`src/rtl/xm23_pipe_regfile_pkg.sv`:
```
// Shared defaults, decode-bundle type and the fixed constant table for the XM23 pipeline block.
package xm23_pipe_regfile_pkg;

  localparam int unsigned DATA_W_DEF     = 16;
  localparam int unsigned NUM_REGS_DEF   = 8;
  localparam int unsigned NUM_STAGES_DEF = 3;
  localparam int unsigned CTRL_W_DEF     = 41;
  localparam int unsigned PSW_W          = 16;

  typedef logic [CTRL_W_DEF-1:0] ctrl_bundle_t;

  // Enable vector occupies the low bits of the bundle; decoded fields sit above it.
  localparam int unsigned EN_BIT_GPR_WR = 0;
  localparam int unsigned EN_BIT_PSW_WR = 1;
  localparam int unsigned EN_BIT_MEM_RD = 2;
  localparam int unsigned EN_BIT_MEM_WR = 3;
  localparam int unsigned EN_BIT_BRANCH = 4;
  localparam int unsigned EN_BIT_INCDEC = 5;

  // Constant table, index 7 is -1 (all ones after truncation to the data width).
  localparam int unsigned CONST_ENTRIES = 8;
  localparam logic [CONST_ENTRIES-1:0][31:0] CONST_TABLE = {
    32'hFFFF_FFFF, 32'd32, 32'd16, 32'd8, 32'd4, 32'd2, 32'd1, 32'd0
  };

  // Indices beyond the table read as zero.
  function automatic logic [31:0] const_lookup(input int unsigned idx);
    logic [2:0] idx3;
    idx3 = idx[2:0];
    if (idx < CONST_ENTRIES) begin
      return CONST_TABLE[idx3];
    end
    return 32'd0;
  endfunction

endpackage

```
`src/rtl/xm23_pipe_regfile_if.sv`:
```
// Decoder/execute-facing bus of the pipeline register and GPR block.
interface xm23_pipe_regfile_if
  import xm23_pipe_regfile_pkg::*;
#(
  parameter int unsigned DATA_W     = DATA_W_DEF,
  parameter int unsigned NUM_REGS   = NUM_REGS_DEF,
  parameter int unsigned NUM_STAGES = NUM_STAGES_DEF,
  parameter int unsigned CTRL_W     = CTRL_W_DEF,
  parameter int unsigned ADDR_W     = $clog2(NUM_REGS)
);

  logic                         in_valid;
  logic [CTRL_W-1:0]            in_ctrl;
  logic                         stall_in;
  logic [NUM_STAGES-1:0]        flush_in;
  logic [NUM_STAGES-1:0]        stg_valid_o;
  logic [NUM_STAGES*CTRL_W-1:0] stg_ctrl_o;

  logic                         wa_en;
  logic [ADDR_W-1:0]            wa_addr;
  logic [DATA_W-1:0]            wa_data;
  logic                         wb_en;
  logic [ADDR_W-1:0]            wb_addr;
  logic [DATA_W-1:0]            wb_data;

  logic [ADDR_W-1:0]            ra_addr;
  logic [ADDR_W-1:0]            rb_addr;
  logic                         ra_rc;
  logic                         rb_rc;
  logic [DATA_W-1:0]            ra_data;
  logic [DATA_W-1:0]            rb_data;

  logic [PSW_W-1:0]             psw_mask;
  logic [PSW_W-1:0]             psw_in;
  logic                         psw_ckpt;
  logic                         psw_restore;
  logic [PSW_W-1:0]             psw_o;

  logic [NUM_REGS*DATA_W-1:0]   gpr_o;

  modport master (
    output in_valid, in_ctrl, stall_in, flush_in,
    output wa_en, wa_addr, wa_data, wb_en, wb_addr, wb_data,
    output ra_addr, rb_addr, ra_rc, rb_rc,
    output psw_mask, psw_in, psw_ckpt, psw_restore,
    input  stg_valid_o, stg_ctrl_o, ra_data, rb_data, psw_o, gpr_o
  );

  modport slave (
    input  in_valid, in_ctrl, stall_in, flush_in,
    input  wa_en, wa_addr, wa_data, wb_en, wb_addr, wb_data,
    input  ra_addr, rb_addr, ra_rc, rb_rc,
    input  psw_mask, psw_in, psw_ckpt, psw_restore,
    output stg_valid_o, stg_ctrl_o, ra_data, rb_data, psw_o, gpr_o
  );

endinterface

```
`src/rtl/xm23_pipe_regfile_gpr.sv`:
```
// GPR array with two write ports (A wins on collision) and two forwarding read ports
// that can alternatively select the fixed constant table.
module xm23_pipe_regfile_gpr
  import xm23_pipe_regfile_pkg::*;
#(
  parameter int unsigned DATA_W   = DATA_W_DEF,
  parameter int unsigned NUM_REGS = NUM_REGS_DEF,
  parameter int unsigned ADDR_W   = $clog2(NUM_REGS)
) (
  input  logic                       clk,
  input  logic                       reset_gprc,
  input  logic                       wa_en,
  input  logic [ADDR_W-1:0]          wa_addr,
  input  logic [DATA_W-1:0]          wa_data,
  input  logic                       wb_en,
  input  logic [ADDR_W-1:0]          wb_addr,
  input  logic [DATA_W-1:0]          wb_data,
  input  logic [ADDR_W-1:0]          ra_addr,
  input  logic                       ra_rc,
  input  logic [ADDR_W-1:0]          rb_addr,
  input  logic                       rb_rc,
  output logic [DATA_W-1:0]          ra_data,
  output logic [DATA_W-1:0]          rb_data,
  output logic [NUM_REGS*DATA_W-1:0] gpr_flat
);

  logic [DATA_W-1:0] gpr_q [NUM_REGS];

  logic wb_keep;
  assign wb_keep = wb_en && !(wa_en && (wa_addr == wb_addr));

  // Register file update; port B is dropped when it targets the same register as port A.
  always_ff @(posedge clk or posedge reset_gprc) begin
    if (reset_gprc) begin
      for (int i = 0; i < NUM_REGS; i++) begin
        gpr_q[i] <= '0;
      end
    end else begin
      if (wb_keep) begin
        gpr_q[wb_addr] <= wb_data;
      end
      if (wa_en) begin
        gpr_q[wa_addr] <= wa_data;
      end
    end
  end

  // Forwarding order mirrors write priority so a read never sees a value that will be dropped.
  function automatic logic [DATA_W-1:0] read_mux(input logic [ADDR_W-1:0] addr,
                                                 input logic              rc,
                                                 input logic [DATA_W-1:0] stored);
    if (rc) begin
      return DATA_W'(const_lookup(32'(addr)));
    end else if (wa_en && (wa_addr == addr)) begin
      return wa_data;
    end else if (wb_en && (wb_addr == addr)) begin
      return wb_data;
    end
    return stored;
  endfunction

  // Combinational read ports.
  always_comb begin
    ra_data = read_mux(ra_addr, ra_rc, gpr_q[ra_addr]);
    rb_data = read_mux(rb_addr, rb_rc, gpr_q[rb_addr]);
  end

  for (genvar g = 0; g < NUM_REGS; g++) begin : g_flat
    assign gpr_flat[g*DATA_W +: DATA_W] = gpr_q[g];
  end

endmodule

```
`src/rtl/xm23_pipe_regfile.sv`:
```
// XM23 pipeline register / GPR block: decode-bundle shift pipeline with per-stage valid and
// flush, the GPR file with constant table, and the PSW with a single checkpoint.
module xm23_pipe_regfile
  import xm23_pipe_regfile_pkg::*;
#(
  parameter int unsigned DATA_W     = DATA_W_DEF,
  parameter int unsigned NUM_REGS   = NUM_REGS_DEF,
  parameter int unsigned NUM_STAGES = NUM_STAGES_DEF,
  parameter int unsigned CTRL_W     = CTRL_W_DEF
) (
  input logic                clk,
  input logic                reset_gprc,
  xm23_pipe_regfile_if.slave bus
);

  logic [CTRL_W-1:0]     ctrl_q [NUM_STAGES];
  logic [NUM_STAGES-1:0] valid_q;
  logic [NUM_STAGES-1:0] valid_d;
  logic [PSW_W-1:0]      psw_q;
  logic [PSW_W-1:0]      psw_d;
  logic [PSW_W-1:0]      ckpt_q;

  // Next valid per stage: flush beats stall beats load.
  always_comb begin
    valid_d    = '0;
    valid_d[0] = bus.in_valid & ~bus.stall_in & ~bus.flush_in[0];
    for (int k = 1; k < NUM_STAGES; k++) begin
      valid_d[k] = valid_q[k-1] & ~bus.flush_in[k];
    end
  end

  // Stage registers; a stage that ends up invalid keeps its previous bundle.
  always_ff @(posedge clk or posedge reset_gprc) begin
    if (reset_gprc) begin
      valid_q <= '0;
      for (int k = 0; k < NUM_STAGES; k++) begin
        ctrl_q[k] <= '0;
      end
    end else begin
      valid_q <= valid_d;
      if (valid_d[0]) begin
        ctrl_q[0] <= bus.in_ctrl;
      end
      for (int k = 1; k < NUM_STAGES; k++) begin
        if (valid_d[k]) begin
          ctrl_q[k] <= ctrl_q[k-1];
        end
      end
    end
  end

  assign bus.stg_valid_o = valid_q;
  for (genvar g = 0; g < NUM_STAGES; g++) begin : g_stg
    assign bus.stg_ctrl_o[g*CTRL_W +: CTRL_W] = ctrl_q[g];
  end

  // Restore from the checkpoint overrides any masked update in the same cycle.
  always_comb begin
    psw_d = (psw_q & ~bus.psw_mask) | (bus.psw_in & bus.psw_mask);
    if (bus.psw_restore) begin
      psw_d = ckpt_q;
    end
  end

  // PSW and checkpoint; the checkpoint always captures the pre-edge PSW.
  always_ff @(posedge clk or posedge reset_gprc) begin
    if (reset_gprc) begin
      psw_q  <= '0;
      ckpt_q <= '0;
    end else begin
      psw_q <= psw_d;
      if (bus.psw_ckpt) begin
        ckpt_q <= psw_q;
      end
    end
  end

  assign bus.psw_o = psw_q;

  xm23_pipe_regfile_gpr #(
    .DATA_W   (DATA_W),
    .NUM_REGS (NUM_REGS)
  ) u_gpr (
    .clk        (clk),
    .reset_gprc (reset_gprc),
    .wa_en      (bus.wa_en),
    .wa_addr    (bus.wa_addr),
    .wa_data    (bus.wa_data),
    .wb_en      (bus.wb_en),
    .wb_addr    (bus.wb_addr),
    .wb_data    (bus.wb_data),
    .ra_addr    (bus.ra_addr),
    .ra_rc      (bus.ra_rc),
    .rb_addr    (bus.rb_addr),
    .rb_rc      (bus.rb_rc),
    .ra_data    (bus.ra_data),
    .rb_data    (bus.rb_data),
    .gpr_flat   (bus.gpr_o)
  );

endmodule

```
`src/flat_wrapper.sv`:
```
// flat-port wrapper written by rule: the top's interface ports become plain ports
module xm23_pipe_regfile_flat import xm23_pipe_regfile_pkg::*;
#(
  parameter int unsigned DATA_W     = DATA_W_DEF,
  parameter int unsigned NUM_REGS   = NUM_REGS_DEF,
  parameter int unsigned NUM_STAGES = NUM_STAGES_DEF,
  parameter int unsigned CTRL_W     = CTRL_W_DEF
)
  (clk, reset_gprc, bus_in_valid, bus_in_ctrl, bus_stall_in, bus_flush_in, bus_wa_en, bus_wa_addr, bus_wa_data, bus_wb_en, bus_wb_addr, bus_wb_data, bus_ra_addr, bus_rb_addr, bus_ra_rc, bus_rb_rc, bus_psw_mask, bus_psw_in, bus_psw_ckpt, bus_psw_restore, bus_stg_valid_o, bus_stg_ctrl_o, bus_ra_data, bus_rb_data, bus_psw_o, bus_gpr_o);
  xm23_pipe_regfile_if #(.DATA_W(DATA_W), .NUM_REGS(NUM_REGS), .NUM_STAGES(NUM_STAGES), .CTRL_W(CTRL_W)) bus_i ();
  input logic clk;
  input logic reset_gprc;
  input wire logic [$bits(bus_i.in_valid)-1:0] bus_in_valid;
  input wire logic [$bits(bus_i.in_ctrl)-1:0] bus_in_ctrl;
  input wire logic [$bits(bus_i.stall_in)-1:0] bus_stall_in;
  input wire logic [$bits(bus_i.flush_in)-1:0] bus_flush_in;
  input wire logic [$bits(bus_i.wa_en)-1:0] bus_wa_en;
  input wire logic [$bits(bus_i.wa_addr)-1:0] bus_wa_addr;
  input wire logic [$bits(bus_i.wa_data)-1:0] bus_wa_data;
  input wire logic [$bits(bus_i.wb_en)-1:0] bus_wb_en;
  input wire logic [$bits(bus_i.wb_addr)-1:0] bus_wb_addr;
  input wire logic [$bits(bus_i.wb_data)-1:0] bus_wb_data;
  input wire logic [$bits(bus_i.ra_addr)-1:0] bus_ra_addr;
  input wire logic [$bits(bus_i.rb_addr)-1:0] bus_rb_addr;
  input wire logic [$bits(bus_i.ra_rc)-1:0] bus_ra_rc;
  input wire logic [$bits(bus_i.rb_rc)-1:0] bus_rb_rc;
  input wire logic [$bits(bus_i.psw_mask)-1:0] bus_psw_mask;
  input wire logic [$bits(bus_i.psw_in)-1:0] bus_psw_in;
  input wire logic [$bits(bus_i.psw_ckpt)-1:0] bus_psw_ckpt;
  input wire logic [$bits(bus_i.psw_restore)-1:0] bus_psw_restore;
  output wire logic [$bits(bus_i.stg_valid_o)-1:0] bus_stg_valid_o;
  output wire logic [$bits(bus_i.stg_ctrl_o)-1:0] bus_stg_ctrl_o;
  output wire logic [$bits(bus_i.ra_data)-1:0] bus_ra_data;
  output wire logic [$bits(bus_i.rb_data)-1:0] bus_rb_data;
  output wire logic [$bits(bus_i.psw_o)-1:0] bus_psw_o;
  output wire logic [$bits(bus_i.gpr_o)-1:0] bus_gpr_o;
  assign bus_i.in_valid = bus_in_valid;
  assign bus_i.in_ctrl = bus_in_ctrl;
  assign bus_i.stall_in = bus_stall_in;
  assign bus_i.flush_in = bus_flush_in;
  assign bus_i.wa_en = bus_wa_en;
  assign bus_i.wa_addr = bus_wa_addr;
  assign bus_i.wa_data = bus_wa_data;
  assign bus_i.wb_en = bus_wb_en;
  assign bus_i.wb_addr = bus_wb_addr;
  assign bus_i.wb_data = bus_wb_data;
  assign bus_i.ra_addr = bus_ra_addr;
  assign bus_i.rb_addr = bus_rb_addr;
  assign bus_i.ra_rc = bus_ra_rc;
  assign bus_i.rb_rc = bus_rb_rc;
  assign bus_i.psw_mask = bus_psw_mask;
  assign bus_i.psw_in = bus_psw_in;
  assign bus_i.psw_ckpt = bus_psw_ckpt;
  assign bus_i.psw_restore = bus_psw_restore;
  assign bus_stg_valid_o = bus_i.stg_valid_o;
  assign bus_stg_ctrl_o = bus_i.stg_ctrl_o;
  assign bus_ra_data = bus_i.ra_data;
  assign bus_rb_data = bus_i.rb_data;
  assign bus_psw_o = bus_i.psw_o;
  assign bus_gpr_o = bus_i.gpr_o;
  xm23_pipe_regfile #(.DATA_W(DATA_W), .NUM_REGS(NUM_REGS), .NUM_STAGES(NUM_STAGES), .CTRL_W(CTRL_W)) u_core (.clk(clk), .reset_gprc(reset_gprc), .bus(bus_i));
endmodule
```
`config.mk`:
```
export PLATFORM = ihp-sg13g2
export DESIGN_NAME = xm23_pipe_regfile_flat
export DESIGN_NICKNAME = d
export VERILOG_FILES = /design/src/rtl/xm23_pipe_regfile_pkg.sv /design/src/rtl/xm23_pipe_regfile_if.sv /design/src/rtl/xm23_pipe_regfile_gpr.sv /design/src/rtl/xm23_pipe_regfile.sv /design/src/flat_wrapper.sv
export SDC_FILE = /design/constraint.sdc
export NUM_CORES = 1
export LEC_CHECK = 0
export BUFFER_PORTS_ARGS = -buffer_cell sg13g2_buf_2
export CAP_MARGIN = 20
export CORE_MARGIN = 20
export CORE_UTILIZATION = 30
export DETAILED_ROUTE_END_ITERATION = 10
export GPL_TIMING_DRIVEN = 0
export SYNTH_ARGS = -nofsm -noshare
export SYNTH_HDL_FRONTEND = slang
export SYNTH_HIERARCHICAL = 1
export SYNTH_SLANG_ARGS = --single-unit
```
`constraint.sdc`:
```
create_clock -name clk -period 8.3 [get_ports clk]
set_clock_uncertainty 0.05 [all_clocks]
set_input_delay 0.83 -clock clk [delete_from_list [all_inputs] [get_ports clk]]
set_output_delay 0.83 -clock clk [all_outputs]
set_load 0.05 [all_outputs]
```
`ihp-sg13g2_excerpts/config.mk`:
```
# From ihp-sg13g2/config.mk (excerpt)
# A value set with ?= is a default, which the design's own settings replace.
export DONT_USE_CELLS += \
sg13g2_lgcp_1 \
sg13g2_sighold \
sg13g2_slgcp_1 \
sg13g2_dfrbp_2
export CORE_MARGIN ?= 17.5
export PLACE_DENSITY ?= 0.65
export MIN_ROUTING_LAYER    ?= Metal2
export MAX_ROUTING_LAYER    ?= Metal5
```
`ihp-sg13g2_excerpts/tech.lef`:
```
# From ihp-sg13g2/lef/sg13g2_tech.lef (excerpt)
LAYER Metal1
  TYPE ROUTING ;
  DIRECTION HORIZONTAL ;
  PITCH 0.42 ;
  WIDTH 0.16 ;
END Metal1
LAYER Metal2
  TYPE ROUTING ;
  DIRECTION VERTICAL ;
  PITCH 0.48 ;
  WIDTH 0.20 ;
END Metal2
LAYER Metal3
  TYPE ROUTING ;
  DIRECTION HORIZONTAL ;
  PITCH 0.42 ;
  WIDTH 0.20 ;
END Metal3
LAYER Metal4
  TYPE ROUTING ;
  DIRECTION VERTICAL ;
  PITCH 0.48 ;
  WIDTH 0.20 ;
END Metal4
LAYER Metal5
  TYPE ROUTING ;
  DIRECTION HORIZONTAL ;
  PITCH 0.42 ;
  WIDTH 0.20 ;
END Metal5
# From ihp-sg13g2/lef/sg13g2_stdcell.lef (excerpt)
SITE CoreSite
  CLASS CORE ;
  SIZE 0.48 BY 3.78 ;
END CoreSite
```
`ihp-sg13g2_excerpts/setRC.tcl`:
```
# From ihp-sg13g2/setRC.tcl (excerpt)
# Resistance in kohm and capacitance in pF, per um of wire. Final timing uses extracted values instead.
set_layer_rc -layer Metal2 -resistance 2.53519E-03 -capacitance 1.69121E-04
set_layer_rc -layer Metal3 -resistance 1.54329E-03 -capacitance 1.82832E-04
set_layer_rc -layer Metal4 -resistance 6.31424E-04 -capacitance 1.66454E-04
set_layer_rc -layer Metal5 -resistance 6.84051E-04 -capacitance 8.57431E-05
set_wire_rc -signal -resistance 2.07259E-03 -capacitance 1.73072E-04
set_wire_rc -clock -resistance 2.48603E-03 -capacitance 1.44812E-04
```
`ihp-sg13g2_excerpts/cells.lib`:
```
/* Parts of the Liberty data used for synthesis and timing (excerpt, values as in the source).
   Cells: for some kinds of gate, the type with the most total area after synthesis. It also covers
   part of the worst setup path after synthesis. Some of that path's arcs have their delay table,
   with only the index points near the path's slews and loads. Other cells, attributes and tables
   are omitted. */
/* ihp-sg13g2/lib/sg13g2_stdcell_typ_1p20V_25C.lib */
library (sg13g2_stdcell_typ_1p20V_25C) {
  delay_model : table_lookup;
  capacitive_load_unit (1,pf);
  leakage_power_unit : "1pW";
  time_unit : "1ns";
  voltage_unit : "1V";
  input_threshold_pct_fall : 50;
  input_threshold_pct_rise : 50;
  nom_temperature : 25;
  nom_voltage : 1.2;
  output_threshold_pct_fall : 50;
  output_threshold_pct_rise : 50;
  slew_lower_threshold_pct_fall : 20;
  slew_lower_threshold_pct_rise : 20;
  slew_upper_threshold_pct_fall : 80;
  slew_upper_threshold_pct_rise : 80;
  operating_conditions (sg13g2_stdcell_typ_1p20V_25C) {
    process : 1;
    temperature : 25;
    voltage : 1.2;
  }
  lu_table_template (TIMING_DELAY_7x7ds1) {
    variable_1 : input_net_transition;
    variable_2 : total_output_net_capacitance;
  }
  cell (sg13g2_a21oi_1) {
    area : 9.072;
    pin (Y) {
      direction : "output";
      function : "!((A1*A2)+B1)";
      timing () {
        related_pin : "A1";
        timing_sense : negative_unate;
        timing_type : combinational;
        cell_fall (TIMING_DELAY_7x7ds1) {
          index_1 ("0.0186, 0.0966, 0.174");
          index_2 ("0.001, 0.0234");
          values ( \
            "0.0394872, 0.134277", \
            "0.0686326, 0.176287", \
            "0.0868663, 0.213236" \
          );
        }
      }
    }
    pin (A1) {
      direction : "input";
      capacitance : 0.00301392;
      rise_capacitance : 0.00298592;
      fall_capacitance : 0.00304192;
    }
    pin (A2) {
      direction : "input";
      capacitance : 0.00304949;
      rise_capacitance : 0.00309582;
      fall_capacitance : 0.00300316;
    }
    pin (B1) {
      direction : "input";
      capacitance : 0.00287829;
      rise_capacitance : 0.0029488;
      fall_capacitance : 0.00280779;
    }
  }
  cell (sg13g2_a22oi_1) {
    area : 10.8486;
    cell_leakage_power : 138.865;
    pin (Y) {
      direction : "output";
      function : "!((A1*A2)+(B1*B2))";
    }
    pin (A1) {
      direction : "input";
      capacitance : 0.00310361;
      rise_capacitance : 0.00308057;
      fall_capacitance : 0.00312665;
    }
    pin (A2) {
      direction : "input";
      capacitance : 0.00309569;
      rise_capacitance : 0.00314706;
      fall_capacitance : 0.00304433;
    }
    pin (B1) {
      direction : "input";
      capacitance : 0.00303787;
      rise_capacitance : 0.00317505;
      fall_capacitance : 0.0029007;
    }
    pin (B2) {
      direction : "input";
      capacitance : 0.00301539;
      rise_capacitance : 0.00307879;
      fall_capacitance : 0.002952;
    }
  }
  cell (sg13g2_and2_1) {
    area : 9.072;
    pin (X) {
      direction : "output";
      function : "(A*B)";
      timing () {
        related_pin : "B";
        timing_sense : positive_unate;
        timing_type : combinational;
        cell_rise (TIMING_DELAY_7x7ds1) {
          index_1 ("0.0966, 0.174");
          index_2 ("0.001, 0.0234");
          values ( \
            "0.101782, 0.171414", \
            "0.12286, 0.19369" \
          );
        }
      }
    }
    pin (A) {
      direction : "input";
      capacitance : 0.00254256;
      rise_capacitance : 0.00254437;
      fall_capacitance : 0.00254074;
    }
    pin (B) {
      direction : "input";
      capacitance : 0.00253612;
      rise_capacitance : 0.0025895;
      fall_capacitance : 0.00248274;
    }
  }
  cell (sg13g2_buf_1) {
    area : 7.2576;
    cell_leakage_power : 110.317;
    pin (X) {
      direction : "output";
      function : "A";
      timing () {
        related_pin : "A";
        timing_sense : positive_unate;
        timing_type : combinational;
        cell_rise (TIMING_DELAY_7x7ds1) {
          index_1 ("0.0186, 0.0966, 0.174");
          index_2 ("0.001, 0.0234");
          values ( \
            "0.0497009, 0.115315", \
            "0.0829743, 0.149228", \
            "0.103788, 0.170779" \
          );
        }
      }
    }
    pin (A) {
      direction : "input";
      capacitance : 0.00226339;
      rise_capacitance : 0.00229273;
      fall_capacitance : 0.00223405;
    }
  }
  cell (sg13g2_buf_2) {
    area : 9.072;
    pin (X) {
      direction : "output";
      function : "A";
      timing () {
        related_pin : "A";
        timing_sense : positive_unate;
        timing_type : combinational;
        cell_rise (TIMING_DELAY_7x7ds1) {
          index_1 ("0.0186, 0.0966");
          index_2 ("0.078, 0.1296");
          values ( \
            "0.169967, 0.241918", \
            "0.20844, 0.280341" \
          );
        }
      }
    }
    pin (A) {
      direction : "input";
      capacitance : 0.00261926;
      rise_capacitance : 0.002663;
      fall_capacitance : 0.00257552;
    }
  }
  cell (sg13g2_dfrbpq_1) {
    area : 48.9888;
    cell_leakage_power : 510.516;
    pin (Q) {
      direction : "output";
      function : "IQ";
    }
    pin (CLK) {
      direction : "input";
      capacitance : 0.00276968;
      rise_capacitance : 0.00296935;
      fall_capacitance : 0.00253673;
    }
    pin (D) {
      direction : "input";
      capacitance : 0.00141962;
      rise_capacitance : 0.00140953;
      fall_capacitance : 0.00142972;
    }
    pin (RESET_B) {
      direction : "input";
      capacitance : 0.00508666;
      rise_capacitance : 0.00509659;
      fall_capacitance : 0.00507838;
    }
    ff (IQ,IQN) {
      clear : "RESET_B'";
      clocked_on : "CLK";
      next_state : "D";
    }
  }
  cell (sg13g2_mux2_1) {
    area : 18.144;
    cell_leakage_power : 246.339;
    pin (X) {
      direction : "output";
      function : "(!S*A0)+(S*A1)";
    }
    pin (A0) {
      direction : "input";
      capacitance : 0.00278055;
      rise_capacitance : 0.00282301;
      fall_capacitance : 0.00273808;
    }
    pin (A1) {
      direction : "input";
      capacitance : 0.00288461;
      rise_capacitance : 0.0029269;
      fall_capacitance : 0.00284232;
    }
    pin (S) {
      direction : "input";
      capacitance : 0.00505031;
      rise_capacitance : 0.00509659;
      fall_capacitance : 0.00500403;
    }
  }
  cell (sg13g2_nand2b_1) {
    area : 9.072;
    cell_leakage_power : 128.618;
    pin (Y) {
      direction : "output";
      function : "!(!A_N*B)";
    }
    pin (A_N) {
      direction : "input";
      capacitance : 0.00224218;
      rise_capacitance : 0.0022721;
      fall_capacitance : 0.00221226;
    }
    pin (B) {
      direction : "input";
      capacitance : 0.00302537;
      rise_capacitance : 0.00314371;
      fall_capacitance : 0.00290704;
    }
  }
}
```
==> Cells and area after synthesis, for the excerpt's cell types <==
{ "synth_cells_by_type": {"columns": ["cell", "count", "total_area_um2"], "rows": [
  ["dfrbpq_1", 286, 14010.8],
  ["mux2_1", 360, 6531.8],
  ["a22oi_1", 58, 629.2],
  ["a21oi_1", 62, 562.5],
  ["nand2b_1", 61, 553.4],
  ["buf_1", 76, 551.6],
  ["buf_2", 32, 290.3],
  ["and2_1", 11, 99.8],
  ["other types (22)", 292, 4984.2],
  ["total", 1238, 28213.5]
]} }

==> Worst setup path after synthesis, arc by arc <==
No wires, ideal clock.
{ "synth_path_start": {"path_kind": "input to output", "port_arrival_ns": 0.8300} }
{ "synth_path_arcs": {"columns": ["cell", "pins", "edge_in_out", "in_slew_ns", "load_cap_pF", "cell_delay_ns"], "rows": [
  ["buf_1", "A to X", "rise to rise", 0.0000, 0.0129, 0.0765],
  ["buf_2", "A to X", "rise to rise", 0.0615, 0.0792, 0.1928],
  ["buf_4", "A to X", "rise to rise", 0.1696, 0.0911, 0.2174],
  ["and2_1", "B to X", "rise to rise", 0.1066, 0.0061, 0.1205],
  ["a21oi_1", "A1 to Y", "rise to fall", 0.0403, 0.0026, 0.0545],
  ["buf_2", "A to X", "fall to fall", 0.0398, 0.0312, 0.1117],
  ["a22oi_1", "A2 to Y", "fall to rise", 0.0598, 0.0500, 0.3631]
]} }
{ "synth_capture": {"t_arrival_ns": 1.9665, "t_required_ns": 7.4200, "path_slack_ns": 5.4535} }

==> impl_metrics.csv <==
group,metric,value,unit
job,cap_viol_max_count,0,
floorplan,tap_cells,0,
placement,detailed_place_hpwl,77480,µm
finish,layout_common_cells,"417 x buf_2, 360 x mux2_1, 286 x dfrbpq_1",
pwr,vdd_drop_max,0.002297,V
pwr,power.leakage,3861,nW
detailed_routing,drt_first_iter_violations,1017,
yosys,synth.net_count,1368,
clocking,post_cts_resize_count,0,
global_route,first_global_vias,13469,
clocking,cts-hold-fix-buffers,0,
status,status,"complete, no violations",
critical_path,timing.critical_path.required,7.42,ns
sta,timing.final.hold_violations,0,
pwr,comb_power_share,0.285,
pwr,power-per-cell-area,152.7,nW/µm²
sta,max_fanout_violation_count,0,
floorplan,dieHeight,346.7,µm
finish,layout.cells.most_common,"buf_2",
critical_path,critPathMaxFanout,8,
clocking,htree_levels,3,
sta,slew_hr,0.7707,
pwr,power_frac_seq,0.471,
finish,areaGrowthSynthToFinish,24.37,%
critical_path,critPathLaunch,"bus_rb_addr[0]",
clocking,cts_buffers,45,
sta,layout_min_cycle_time,4.169,ns
pwr,power.share.switching,0.3067,
clocking,cts.sink_count,286,
floorplan,core_area,92610,µm²
yosys,syn-cell-area,28220,µm²
global_route,global_route.usage.metal4,0.008811,
placement,gp_congestion,0.6372,
critical_path,timing.reg2reg.worst_path_depth,5,
yosys,synth_sequential_area_ratio,0.4966,
clocking,cts_tree,"done",
critical_path,critical_path_arrival,3.29,ns
yosys,synthCells,1238,
detailed_routing,drt_pass1_iterations,7,
pwr,power_report.internal_total,0.003712,W
placement,placement.cell_area,32860,µm²
floorplan,io_pins,432,
pwr,fin_total_pwr,0.005360,W
finish,antenna-diode-count,0,
global_route,antenna_found_initial,2,
critical_path,crit_path_end_kind,"output pin",
yosys,synthesis.yosys.warnings,5,
sta,final.period_utilization,0.5023,
clocking,worst_skew_pair.late_latency,0.28,ns
sta,totalNegativeSetupSlack,0,ns
global_route,globalRoutemetal2Util,0.2230,
detailed_routing,drt-total-wl,96510,µm
critical_path,critPathLaunchType,"input port",
detailed_routing,vias,13014,
global_route,grt_most_used_layer,"Metal2",
sta,slew_viol_final,0,
clocking,cts_setup_buffers,0,
pwr,p_switching,0.001644,W
sta,fmax,0.2399,GHz
critical_path,setup.reg_to_reg.worst_slack,6.96,ns
floorplan,row_count,80,
floorplan,die_x,346.7,µm
yosys,synth_cell_types,30,
detailed_routing,routed_via_density,7.104,
clocking,clock_tree.root_cell,"buf_16",
yosys,post_synth.cell_area_avg,22.79,µm²
floorplan,total_die_area,120200,µm²
yosys,ys_seq_elements,286,
sta,final-setup-viol-count,0,
global_route,groute.usage.overall,0.1014,
finish,design.final.nets,1959,
global_route,grt_util_metal3,0.1778,
global_route,grt_remaining_overflow,0,
global_route,first_pass_grt_wire_length,130600,µm
clocking,clk_path_buf_depth,3,
sta,worstMarginPinSlew,0.5748,ns
sta,rsz_0062_raised_after_global_routing,"no",
critical_path,timing.rr.start,"u_core/bus.stg_valid_o[0]",
sta,hold_ws,0.2355,ns
worst_hold_path,hold_class,"reg2reg",
critical_path,timing.setup.critical_path_class,"in2out",
finish,finish.instance_area,35090,µm²
critical_path,crit_end,"bus_rb_data[7]",
detailed_routing,drt-wirelength-per-cell,52.68,µm
critical_path,r2r_end,"u_core/bus.stg_ctrl_o[53]",
clocking,clkSlewWorstSetupHoldPaths,0.02,ns
placement,placement.io_buffers,385,
detailed_routing,route.antenna.remaining_nets,0,
detailed_routing,post-route-drc-count,0,
finish,post_route_cells_drive_above_1_share,0.2767,
floorplan,initial_core_util,0.3047,
global_route,pin_count_of_the_biggest_net_entering_global_routing,9,
pwr,p_clk_frac,0.245,
-- cells in the mapped netlist, drive strengths merged --
master  instances  area share
dfrbpq        286        0.50
nor3            7      0.0035
inv            26      0.0052
a21oi          62       0.020
and4            3      0.0015
mux2          362        0.23
xor2            5      0.0026
and2           11      0.0035
a221oi          7      0.0036
nand2b         61       0.020
xnor2          15      0.0077
nor2b          24      0.0077
o21ai          45       0.014
nor4            5      0.0031
mux4           64       0.086
a22oi          58       0.022
nand4           5      0.0019
nand3           6      0.0019
nand2          45       0.012
nor2            3     0.00077
or3             1     0.00045
buf           137       0.053
-- worst min path at each step --
stage	start	to	slack, ns	depth (start not counted)
6_report	u_core/ckpt_q[14]	u_core/bus.psw_o[14]	0.24	2
5_1_grt	u_core/ckpt_q[3]	u_core/bus.psw_o[3]	0.25	2
4_1_cts	u_core/ckpt_q[3]	u_core/bus.psw_o[3]	0.23	2
3_5_place_dp	u_core/ckpt_q[2]	u_core/bus.psw_o[2]	0.23	2
3_3_place_gp	u_core/ckpt_q[2]	u_core/bus.psw_o[2]	0.23	2
2_1_floorplan	u_core/ckpt_q[0]	u_core/bus.psw_o[0]	0.21	2
-- power groups by stage --
| stage | logic (W) | clock network, W | registers [W] |
|---|---|---|---|
| after floorplan | 0.000499 | 0 | 0.00301 |
| after global placement | 0.00149 | 0 | 0.00254 |
| after detailed placement | 0.00152 | 0 | 0.00253 |
| after CTS | 0.00153 | 0.00131 | 0.00252 |
| after global routing | 0.00159 | 0.00136 | 0.00255 |
| final | 0.00153 | 0.00131 | 0.00252 |
-- worst max-delay path: stages --
cell	delay, ns
buf_2	0.08
buf_2	0.14
buf_1	0.42
buf_4	0.26
buf_1	0.43
and2_1	0.20
a21oi_1	0.07
buf_2	0.12
buf_1	0.24
a22oi_1	0.27
buf_2	0.22
-- flip-flops by register name, summed over array words and instances, names as in the netlist --
name	count
u_core/bus.psw_o	16
u_core/bus.stg_ctrl_o	123
u_core/bus.stg_valid_o	3
u_core/ckpt_q	16
u_core/u_gpr/gpr_flat	128
-- layer usage --
metal   vias up  wire length (µm)
Metal1     6001                 -
Metal2     6325             42820
Metal5        -               589
Metal4       58              6296
Metal3      630             46800
-- cell type report --
class / count / area (µm²)
Multi-Input combinational cell: 789 / 12580
Sequential cell: 286 / 14010
Inverter: 26 / 147.0
Buffer: 137 / 1482
Clock buffer: 49 / 2223
Clock inverter: 1 / 7.258
Timing Repair Buffer: 544 / 4647
Fill cell: 5645 / 57510
-- cell families (layout without fill, tap and decap cells) --
| kind of cell | count (synthesis) | in the layout | synth area share |
|---|---|---|---|
| muxes | 426 | 426 | 0.3194 |
| xor gates and xnor gates | 20 | 20 | 0.01029 |
| buffers and inverters | 163 | 757 | 0.05775 |
| AOI/OAI and AO/OA | 172 | 172 | 0.06031 |
| DFF | 286 | 286 | 0.4966 |
| and+or+nand+nor | 171 | 171 | 0.05569 |
-- metrics by stage --
| step | utilization | instances | worst slack, ns |
|---|---|---|---|
| after global routing | 0.3789 | 1832 | 4.110 |
| after floorplan | - | 1238 | 4.523 |
| after global placement | 0.3424 | 1623 | 3.496 |
| final | 0.3789 | 1832 | 4.131 |
| after CTS | 0.3789 | 1832 | 4.220 |
| after detailed placement | 0.3549 | 1782 | 4.223 |
No activity file was read; power rests on OpenSTA's default activity.
